## config.mk

```make
export PLATFORM = asap7
export DESIGN_NAME = bus_arbiter
export DESIGN_NICKNAME = d
export VERILOG_FILES = /design/src/rtl/bus_arbiter_pkg.sv /design/src/rtl/bus_lane_align.sv /design/src/rtl/bus_arbiter.sv
export SDC_FILE = /design/constraint.sdc
export NUM_CORES = 1
export LEC_CHECK = 0
export CAP_MARGIN = 10
export CORE_ASPECT_RATIO = 1.75
export CORE_MARGIN = 1.2
export CORE_UTILIZATION = 45
export CORNER = BC
export CTS_BUF_LIST = BUFx8_ASAP7_75t_R BUFx16f_ASAP7_75t_R
export CTS_CLUSTER_DIAMETER = 20
export CTS_CLUSTER_SIZE = 10
export DETAILED_ROUTE_END_ITERATION = 12
export DONT_BUFFER_PORTS = 1
export HOLD_SLACK_MARGIN = 2.0
export SYNTH_ARGS = -nofsm -noshare
export SYNTH_HDL_FRONTEND = slang
export SYNTH_SLANG_ARGS = --single-unit
```

## constraint.sdc

```tcl
# times in ps, capacitances in fF
create_clock -name clk -period 200 [get_ports clk]
set_input_delay 20 -clock clk [delete_from_list [all_inputs] [get_ports clk]]
set_output_delay 20 -clock clk [all_outputs]
set_load 3 [all_outputs]
```

## src/rtl/bus_arbiter_pkg.sv

```systemverilog
// bus_arbiter_pkg: arbiter state and access size encodings shared with the memory and writeback stages
package bus_arbiter_pkg;
    typedef enum logic [1:0] {ARB_IDLE, ARB_FETCH, ARB_DATA, ARB_RESP} arb_state_t;
    localparam logic [1:0] SIZE_BYTE = 2'b00;
    localparam logic [1:0] SIZE_HALF = 2'b01;
    localparam logic [1:0] SIZE_WORD = 2'b10;
endpackage

```

## src/rtl/bus_lane_align.sv

```systemverilog
// bus_lane_align: maps byte/half/word accesses onto the 32-bit bus byte lanes
module bus_lane_align
    import bus_arbiter_pkg::*;
(
    input  logic [1:0]  size,
    input  logic [1:0]  offset,
    input  logic [31:0] store_data,
    input  logic [31:0] rdata,
    output logic [3:0]  wstrb,
    output logic [31:0] wdata,
    output logic [31:0] load_data
);
    // any size code other than byte/half falls through to a full word
    assign wstrb = size == SIZE_BYTE ? 4'b0001 << offset :
                   size == SIZE_HALF ? 4'b0011 << {offset[1], 1'b0} : 4'b1111;
    assign wdata = size == SIZE_BYTE ? {4{store_data[7:0]}} :
                   size == SIZE_HALF ? {2{store_data[15:0]}} : store_data;
    assign load_data = rdata >> {offset, 3'b000};
endmodule

```

## src/rtl/bus_arbiter.sv

```systemverilog
// bus_arbiter: shares the memory bus between fetch and the memory stage, one transaction at a time
module bus_arbiter
    import bus_arbiter_pkg::*;
#(
    parameter int STARVE_LIMIT = 4
) (
    input  logic        clk,
    input  logic        rst_n,
    input  logic        fetch_req,
    input  logic [31:0] fetch_addr,
    input  logic        fetch_cancel,
    output logic        fetch_ready,
    output logic [31:0] fetch_data,
    input  logic        mem_load,
    input  logic        mem_store,
    input  logic [31:0] mem_addr,
    input  logic [1:0]  mem_size,
    input  logic [31:0] mem_store_data,
    output logic        mem_ready,
    output logic [31:0] mem_load_data,
    output logic        bus_valid,
    output logic        bus_write,
    output logic [31:0] bus_addr,
    output logic [31:0] bus_wdata,
    output logic [3:0]  bus_wstrb,
    input  logic        bus_ready,
    input  logic [31:0] bus_rdata
);
    localparam logic [3:0] LIMIT = 4'(STARVE_LIMIT);
    arb_state_t state, state_n;
    logic [3:0] starve;
    logic cancel_q;
    logic [1:0] off_q;
    logic mem_req, fetch_ok, grant_data, grant_fetch, done;
    logic [3:0] lane_wstrb;
    logic [31:0] lane_wdata, lane_load;
    assign mem_req = mem_load | mem_store;
    assign fetch_ok = fetch_req & ~fetch_cancel;
    assign grant_data = mem_req & ~(fetch_ok && starve == LIMIT);
    assign grant_fetch = fetch_ok & ~grant_data;
    assign done = (state == ARB_FETCH || state == ARB_DATA) && bus_ready;
    // store lanes come from the live request in IDLE; load alignment uses the latched offset
    bus_lane_align u_align (
        .size(mem_size),
        .offset(state == ARB_IDLE ? mem_addr[1:0] : off_q),
        .store_data(mem_store_data),
        .rdata(bus_rdata),
        .wstrb(lane_wstrb),
        .wdata(lane_wdata),
        .load_data(lane_load)
    );
    always_comb begin
        state_n = state == ARB_IDLE ? (grant_data ? ARB_DATA : grant_fetch ? ARB_FETCH : ARB_IDLE) :
                  state == ARB_RESP ? ARB_IDLE : done ? ARB_RESP : state;
    end
    always_ff @(posedge clk or negedge rst_n) begin
        if (!rst_n) state <= ARB_IDLE;
        else state <= state_n;
    end
    always_ff @(posedge clk or negedge rst_n) begin
        if (!rst_n) begin
            fetch_ready <= 1'b0;
            fetch_data <= '0;
            mem_ready <= 1'b0;
            mem_load_data <= '0;
            bus_valid <= 1'b0;
            bus_write <= 1'b0;
            bus_addr <= '0;
            bus_wdata <= '0;
            bus_wstrb <= '0;
            starve <= '0;
            cancel_q <= 1'b0;
            off_q <= '0;
        end else begin
            fetch_ready <= 1'b0;
            mem_ready <= 1'b0;
            if (state == ARB_IDLE && (grant_data || grant_fetch)) begin
                bus_valid <= 1'b1;
                bus_write <= grant_data & mem_store;
                bus_addr <= (grant_data ? mem_addr : fetch_addr) & ~32'h3;
                bus_wdata <= grant_data & mem_store ? lane_wdata : '0;
                bus_wstrb <= grant_data & mem_store ? lane_wstrb : '0;
                off_q <= mem_addr[1:0];
                starve <= grant_fetch ? '0 : fetch_req && starve != LIMIT ? starve + 4'd1 : starve;
            end
            if (state == ARB_FETCH && fetch_cancel) cancel_q <= 1'b1;
            if (done) begin
                bus_valid <= 1'b0;
                fetch_ready <= state == ARB_FETCH && !cancel_q && !fetch_cancel;
                mem_ready <= state == ARB_DATA;
                if (state == ARB_FETCH) fetch_data <= bus_rdata;
                else if (!bus_write) mem_load_data <= lane_load;
            end
            if (state == ARB_RESP) cancel_q <= 1'b0;
        end
    end
    assert property (@(posedge clk) disable iff (!rst_n) !(mem_load && mem_store));
    assert property (@(posedge clk) disable iff (!rst_n) !mem_req || mem_size <= SIZE_WORD);
    assert property (@(posedge clk) disable iff (!rst_n) !(fetch_ready && mem_ready));
endmodule

```

==> results.toml, run 1 <==
[run_status]
outcome = "finished, final reports clean"

[global_routing]
grt_max_degree = 93
grt_pass1_vias = 8645
global_route.overflow_total = 0
grt_pass1_wl_um = 4893
grt_use_total_pct = 11.49

[yosys]
yosysWarnings = 1
synth_area_leaders = "DFFASRHQNx1 47%, INVx1 7.8%, AOI221x1 6.6%, AO21x1 6.2%, AND4x1 3.6%"
ys_ff_latch = 143
synth_top_area_cell = "DFFASRHQNx1"
syn_area_sq_um = 114.4
synth_cell_type_count = 39
synthCells = 823
netlist.area_leader.share_pct = 47.38
ys_seq_area_share_pct = 47.38
avgSynthCellArea_sq_um = 0.1390

[power]
internal_power_mw = 3.863
power_density_nw_per_um2 = 40630
netSwitchingPower_mw = 2.559
ir_drop_mv = 10.47
seqPwrFrac_pct = 33.1
finalPower_mw = 6.422
clkPwrFrac_pct = 21.5
p_comb_share_pct = 45.4
p_leak_nw = 72.00
swShare_pct = 39.85

[die]
die_width_um = 14.45
initial_core_util_pct = 45.91
num_io_pins = 273
rows = 77
core-area_sq_um = 249.2
die_y_um = 23.50
die_area_sq_um = 339.6

[sta]
fin_worst_skew_ps = 3.910
hold_viol_final = 0
setup_tns_ps = 0
finalCritPeriodShare_pct = 96.73
rsz0062_at_grt = "false"
timing.final.max_slew_violations = 0
post-route-min-period_ps = 193.5
setup_viol = 0
worst_slack_ps = 6.544
worst_slew_margin_rel_pct = 33.29
max_slew.worst_pin.slew_ps = 213.5
max_freq_mhz = 5169

[detailed_routing]
avgViaCountPerCell = 6.771
vias = 10156
wl_um = 3448
first_iter_violations = 232
drc = 0
wl_per_cell_um = 2.299
dr.pass1.iters = 4
antenna_left = 0

[finish]
antenna_cells = 0
nets = 1470
final_cell_mix = "375 x BUFx2, 207 x INVx1, 143 x DFFASRHQNx1, 143 x TIEHIx1, 81 x AO21x1"
fillers = 1229
multi_input_area_sq_um = 45.66
final_util_pct = 63.42
areaGrowthSynthToFinish_pct = 38.14
drive_above_1_share_pct = 39.08
final_common_cell = "BUFx2"
final_area_sq_um = 158.1
ff_latch_area_sq_um = 54.21

[worst_setup_path]
path_class = "reg -> reg"
cp-end-kind = "register"
path_max_fanout = 17
rrSetupSlack_ps = 7
worstPathArrival_ps = 237
worst_setup_path_start_kind = "register"
cp.required_ps = 244

[clock_network]
cts_buffers = 17
clk_path_buf_depth = 2
tritoncts = "built"
htree_levels = 4
clk_latency_ps = 59
cts.sinks = 143
clock-root-buffer = "BUFx8"
clkTransAtPathRegs_ps = 10

[placed_design]
dp_worst_setup_slack_ps = 8.140
hpwl_um = 2226
gp_congestion = 0.5469
port_buffers = 0
placement.cell_area_sq_um = 123.5

[min_path]
min_path_type = "in -> reg"

[job]
cap_violations = 0
## cells in the mapped netlist (all sizes together)
cell	number
INV	206
DFFASRHQN	143
AO21	81
BUF	66
AND4	40
AND3	38
AOI221	37
NOR2	36
AO22	33
OA21	33
AND2	30
AO32	13
AO221	11
AOI21	10
NAND2	9
AOI211	8
OAI22	7
AND5	4
OR2	3
OR5	3
OA22	2
OR3	2
OR4	2
AO211	1
OA211	1
OA33	1
OAI21	1
TIEHI	1
TIELO	1
## metal layers
metal	up-vias	global-route usage, %	routed length, um
M6	0	0	0
M7	-	0	0
M3	843	24.27	1807
M2	5502	21.87	1048
M5	0	5.647	205
M4	169	4.522	386
M1	3642	-	-
## area by class of cell
cell class / instances / share of cell area [%]
Timing Repair Buffer: 414 / 19.95
Tie cell: 145 / 4.013
Clock buffer: 21 / 3.800
Inverter: 206 / 5.710
Sequential cell: 143 / 34.30
Clock inverter: 11 / 0.4981
Tap cell: 154 / 2.841
Multi-Input combinational cell: 406 / 28.89
## power groups by stage
| stage | Sequential [mW] | Clock, mW | Combinational, mW |
|---|---|---|---|
| finish | 2.13 | 1.38 | 2.91 |
| global route | 2.15 | 1.43 | 3.04 |
| CTS | 2.14 | 1.39 | 2.76 |
| detailed placement | 2.15 | 0 | 2.55 |
| global placement | 2.15 | 0 | 2.53 |
| floorplan | 2.10 | 0 | 2.28 |
## cells by family (layout without fill, tap and decap cells)
group | after synthesis | count (layout) | synth area share [%]
DFF | 143 | 143 | 47.38
other | 2 | 145 | 0.07645
and+or+nand+nor | 167 | 167 | 13.66
AOI/OAI and AO/OA | 239 | 239 | 26.24
buffers and inverters | 272 | 652 | 12.65
## metrics by stage
| step | hold WS (ps) | std cells |
|---|---|---|
| after floorplan | 3.097 | 966 |
| after global placement | 11.07 | 1090 |
| after detailed placement | 11.25 | 1090 |
| after CTS | -25.52 | 1347 |
| after global routing | 2.119 | 1500 |
| final | 3.044 | 1500 |
## repair_timing
item	in CTS	in global routing
setup endpoints to repair	0	25
setup buffers	0	2
hold buffers	225	151
endpoints found under the hold margin	286	83
## registers in the layout (all words and copies together), names as in the netlist
signal,cells
bus_write,1
fetch_data,32
state,2
fetch_ready,1
cancel_q,1
off_q,2
bus_addr,30
bus_valid,1
starve,4
mem_ready,1
mem_load_data,32
bus_wdata,32
bus_wstrb,4
## worst max-delay path, cell delays in order (launching register included)
cell and delay, ps:
DFFASRHQNx1 41, BUFx6f 17, AND2x2 28, AND3x2 28, BUFx3 22, AO22x1 21, BUFx2 13
## worst paths after layout
| path | startpoint | endpoint | cells past startpoint |
|---|---|---|---|
| max in group asynchronous | rst_n | fetch_data[31] | 5 |
| worst min register to register | mem_load_data[17] | mem_load_data[17] | 1 |
| worst max register to register | state[1] | bus_wdata[25] | 6 |
| min in group asynchronous | rst_n | bus_wdata[15] | 4 |
| worst max-delay path | state[1] | bus_wdata[25] | 6 |
| worst min-delay path | mem_addr[13] | bus_addr[13] | 5 |
Note: power is estimated with default switching activity, not from simulation.
==> inputs of run 2 (changes only) <==
==> constraint.sdc (replaced) <==
# times in ps, capacitances in fF
create_clock -name clk -period 165 [get_ports clk]
set_input_delay 16.5 -clock clk [delete_from_list [all_inputs] [get_ports clk]]
set_output_delay 16.5 -clock clk [all_outputs]
set_load 3 [all_outputs]
==> results.toml, run 2 (synthesis gave the netlist of run 1 again) <==
[power]
power_density_nw_per_um2 = 47870
p_leak_nw = 84.05
ir_drop_mv = 14.92

[detailed_routing]
antenna_left = 0
first_iter_violations = 245
drc = 0
avgViaCountPerCell = 6.872
dr.pass1.iters = 4
vias = 10995
wl_per_cell_um = 2.436
wl_um = 3897

[run_status]
violations = "max-slew violations, negative setup slack"
outcome = "finished with violations"

[clock_network]
cts.sinks = 143
tritoncts = "built"
clk_latency_ps = 59
clkTransAtPathRegs_ps = 10
htree_levels = 4
clock-root-buffer = "BUFx8"
cts_buffers = 17
clk_path_buf_depth = 2

[global_routing]
grt_use_total_pct = 11.90
grt_pass1_wl_um = 5016
grt_pass1_vias = 8798
grt_max_degree = 97
global_route.overflow_total = 0

[worst_setup_path]
cp-end-kind = "register"
worstPathArrival_ps = 229
worst_setup_path_start_kind = "register"
reg2reg_depth = 6
timing.rr.start = "starve[0]"
cp.required_ps = 208
path_class = "reg -> reg"
rrSetupSlack_ps = -21
crit_start = "starve[0]"
path_max_fanout = 13
rr_endpoint = "bus_addr[27]"

[finish]
fin_cells = 1600
areaGrowthSynthToFinish_pct = 48.55
final_cell_mix = "430 x BUFx2, 207 x INVx1, 143 x DFFASRHQNx1, 143 x TIEHIx1, 80 x AO21x1"
antenna_cells = 0
final_common_cell = "BUFx2"
reg_top3 = "bus_wdata x32, fetch_data x32, mem_load_data x32"
final_util_pct = 68.20
nets = 1570
drive_above_1_share_pct = 45.37

[die]
die_area_sq_um = 339.6
core-area_sq_um = 249.2
rows = 77
die_width_um = 14.45
die_y_um = 23.50
num_io_pins = 273
initial_core_util_pct = 45.91

[sta]
timing.final.max_slew_violations = 65
post-route-min-period_ps = 186.0
finalCritPeriodShare_pct = 112.7
worst_slack_ps = -21.01
setup_viol = 133
worst_slew_margin_rel_pct = -29.65
max_freq_mhz = 5376
hold_viol_final = 0
fin_worst_skew_ps = 4.114
rsz0062_at_grt = "true"
max_slew.worst_pin.slew_ps = 414.9

[min_path]
hold_start = "mem_size[0]"
min_to = "bus_wdata[30]"
min_path_cells = 4
min_path_type = "in -> reg"

[job]
cap_violations = 0

[placed_design]
hpwl_um = 2300
placed_cells = 1104
gp_congestion = 0.5720
port_buffers = 0
==> run 2: what timing repair did <==
item                       in CTS  in global routing
setup buffers                   6                 11
pin swaps                      15                 29
setup endpoints to repair     132                128
hold buffers                  232                199
hold endpoints to repair      286                108
cloned                          7                 10
==> run 2: area by class of cell <==
| type | count | area (sq um) |
|---|---|---|
| fill | 1129 | 79.26 |
| sequential | 143 | 54.21 |
| multi-input combinational | 407 | 46.98 |
| timing repair buffer | 513 | 42.34 |
| inverter | 206 | 9.069 |
| tie | 145 | 6.342 |
| clock buffer | 19 | 5.657 |
| tap | 154 | 4.491 |
| clock inverter | 13 | 0.8894 |
==> run 2: report_power, final <==
group | leakage (nW) | switching, mW | internal [mW]
Clock | 6.25 | 0.618 | 1.01
Sequential | 16.4 | 0.408 | 2.21
Combinational | 61.4 | 2.23 | 1.67
Total | 84.1 | 3.25 | 4.88
==> run 2: metal layers <==
metal / vias up / global-route usage [%] / wire [um]
M7: - / 0 / 3
M6: 2 / 0 / 0
M5: 2 / 5.871 / 269
M4: 224 / 4.672 / 451
M3: 992 / 25.80 / 2080
M2: 5932 / 21.84 / 1091
M1: 3843 / - / -
==> run 2: how the worst max path moves through the flow <==
stage	end	slack, ps
2_1_floorplan	bus_wstrb[1]	-12
3_3_place_gp	mem_load_data[14]	-14
3_5_place_dp	mem_load_data[12]	-17
4_1_cts	mem_load_data[15]	-16
5_1_grt	mem_load_data[26]	-24
6_report	bus_addr[27]	-21
==> run 2: worst max-delay path, cell delays in order, from the launching register on <==
cell,delay (ps)
DFFASRHQNx1,44
NAND2x1,10
OR5x2,49
BUFx3,19
BUFx6f,16
AND4x1,17
AOI221x1,12
==> run 2: per-stage QoR <==
step | setup TNS, ps | cell area (sq um) | hold slack, ps | power (mW) | setup WS, ps
global placement | -733.8 | 125.4 | 7.453 | 5.791 | -13.69
global route | -2267 | 170.0 | 2.096 | 8.354 | -24.19
floorplan | -882.4 | 121.3 | -0.4035 | 5.356 | -12.40
finish | -1693 | 170.0 | 2.477 | 8.137 | -21.01
CTS | -1202 | 151.4 | -43.49 | 7.783 | -15.88
detailed placement | -841.3 | 125.4 | 7.740 | 5.813 | -16.50
==> inputs of run 3 (changes only) <==
--- a/config.mk
+++ b/config.mk
@@ -16,6 +16,7 @@
 export DETAILED_ROUTE_END_ITERATION = 12
 export DONT_BUFFER_PORTS = 1
 export HOLD_SLACK_MARGIN = 2.0
+export SKIP_CTS_REPAIR_TIMING = 1
 export SYNTH_ARGS = -nofsm -noshare
 export SYNTH_HDL_FRONTEND = slang
 export SYNTH_SLANG_ARGS = --single-unit
==> results.toml, run 3 (synthesis gave the netlist of run 1 again) <==
[run_status]
outcome = "finished with violations"
violations = "negative hold slack, negative setup slack"

[die]
die_y_um = 23.50
rows = 77
initial_core_util_pct = 45.91
die_width_um = 14.45
num_io_pins = 273
die_area_sq_um = 339.6
core-area_sq_um = 249.2

[global_routing]
grt_pass1_wl_um = 4442
grt_pass1_vias = 7475
global_route.overflow_total = 0
grt_max_degree = 144
grt_use_total_pct = 10.60

[finish]
final_cell_mix = "232 x BUFx2, 207 x INVx1, 143 x DFFASRHQNx1, 143 x TIEHIx1, 80 x AO21x1"
drive_above_1_share_pct = 34.58
final_util_pct = 60.85
multi_input_area_sq_um = 46.19
final_area_sq_um = 151.7
areaGrowthSynthToFinish_pct = 32.54
reg_top3 = "bus_wdata x32, fetch_data x32, mem_load_data x32"
fillers = 1310
antenna_cells = 0
ff_latch_area_sq_um = 54.21
final_common_cell = "BUFx2"
nets = 1353

[detailed_routing]
dr.pass1.iters = 4
first_iter_violations = 216
antenna_left = 0
wl_um = 3430
vias = 9581
drc = 0
wl_per_cell_um = 2.480
avgViaCountPerCell = 6.928

[sta]
rsz0062_at_grt = "true"
finalCritPeriodShare_pct = 113.4
max_freq_mhz = 5347
worst_slack_ps = -22.04
setup_tns_ps = -1892
holdWs_ps = -26.36
max_slew.worst_pin.slew_ps = 227.0
setup_viol = 137
fin_worst_skew_ps = 4.223
worst_slew_margin_rel_pct = 29.05
hold_viol_final = 67
timing.final.max_slew_violations = 0
post-route-min-period_ps = 187.0

[placed_design]
dp_worst_setup_slack_ps = -16.50
hpwl_um = 2300
placement.cell_area_sq_um = 125.4
port_buffers = 0
gp_congestion = 0.5720

[clock_network]
clk_path_buf_depth = 2
clock-root-buffer = "BUFx8"
cts.sinks = 143
clkTransAtPathRegs_ps = 11
cts_buffers = 17
clk_latency_ps = 59
tritoncts = "built"
htree_levels = 4

[worst_setup_path]
worstPathArrival_ps = 229
path_max_fanout = 5
path_class = "reg -> reg"
cp-end-kind = "register"
cp.required_ps = 207
worst_setup_path_start_kind = "register"

[job]
cap_violations = 0

[power]
finalPower_mw = 7.749
p_leak_nw = 71.03
power_density_nw_per_um2 = 51090
ir_drop_mv = 13.50

[min_path]
min_path_type = "in -> reg"
==> run 3: cell types whose count changed in the layout (fill, tap and decap cells not counted), moves of 2 or more <==
cell | previous run | this run
AO22x1 | 12 | 15
AO22x2 | 21 | 18
BUFx12f | 8 | 2
BUFx2 | 430 | 232
BUFx3 | 33 | 27
BUFx4 | 2 | 0
BUFx6f | 34 | 30
NOR2x1 | 25 | 35
NOR2x2 | 12 | 2
==> run 3: layer usage <==
metal	vias up	wire length, um	track usage [%]
M1	3409	-	-
M2	5172	1017	19.64
M3	814	1791	21.68
M4	184	380	5.299
M5	2	241	5.647
M6	0	0	0
M7	-	0	0
==> run 3: worst paths after layout <==
path                                         from                 to  slack [ps]  depth (start not counted)
worst max-delay path                    starve[0]           state[0]         -22                          6
worst min register to register  mem_load_data[22]  mem_load_data[22]          39                          1
worst min-delay path            mem_store_data[4]       bus_wdata[4]         -26                          2
max in group asynchronous                   rst_n  mem_load_data[27]          55                          5
min in group asynchronous                   rst_n      bus_wdata[18]           2                          4
worst max register to register          starve[0]           state[0]         -22                          6
==> run 3: where the power goes <==
part / total [mW] / switching, mW / internal, mW / leakage (nW)
sequential: 2.59 / 0.388 / 2.20 / 16.4
clock: 1.62 / 0.610 / 1.01 / 6.25
combinational: 3.54 / 2.10 / 1.43 / 48.4
==> run 3: layout make-up <==
type | instances | area share, %
sequential | 143 | 35.74
multi-input combinational | 407 | 30.46
timing repair buffer | 296 | 16.36
inverter | 206 | 5.980
tie | 145 | 4.182
clock buffer | 19 | 3.730
tap | 154 | 2.961
clock inverter | 13 | 0.5864
==> run 3: worst max-delay path, stage by stage (launching register included) <==
cell and delay, ps:
DFFASRHQNx1 44, NAND2x1 10, OR5x2 49, BUFx6f 17
NAND2x2 14, BUFx3 17, AO221x1 17
==> run 3: through the flow <==
step / hold WS, ps / instances
after floorplan: -0.4035 / 966
after global placement: 7.453 / 1104
after detailed placement: 7.740 / 1104
after CTS: -61.90 / 1136
after global routing: -29.12 / 1383
final: -26.36 / 1383
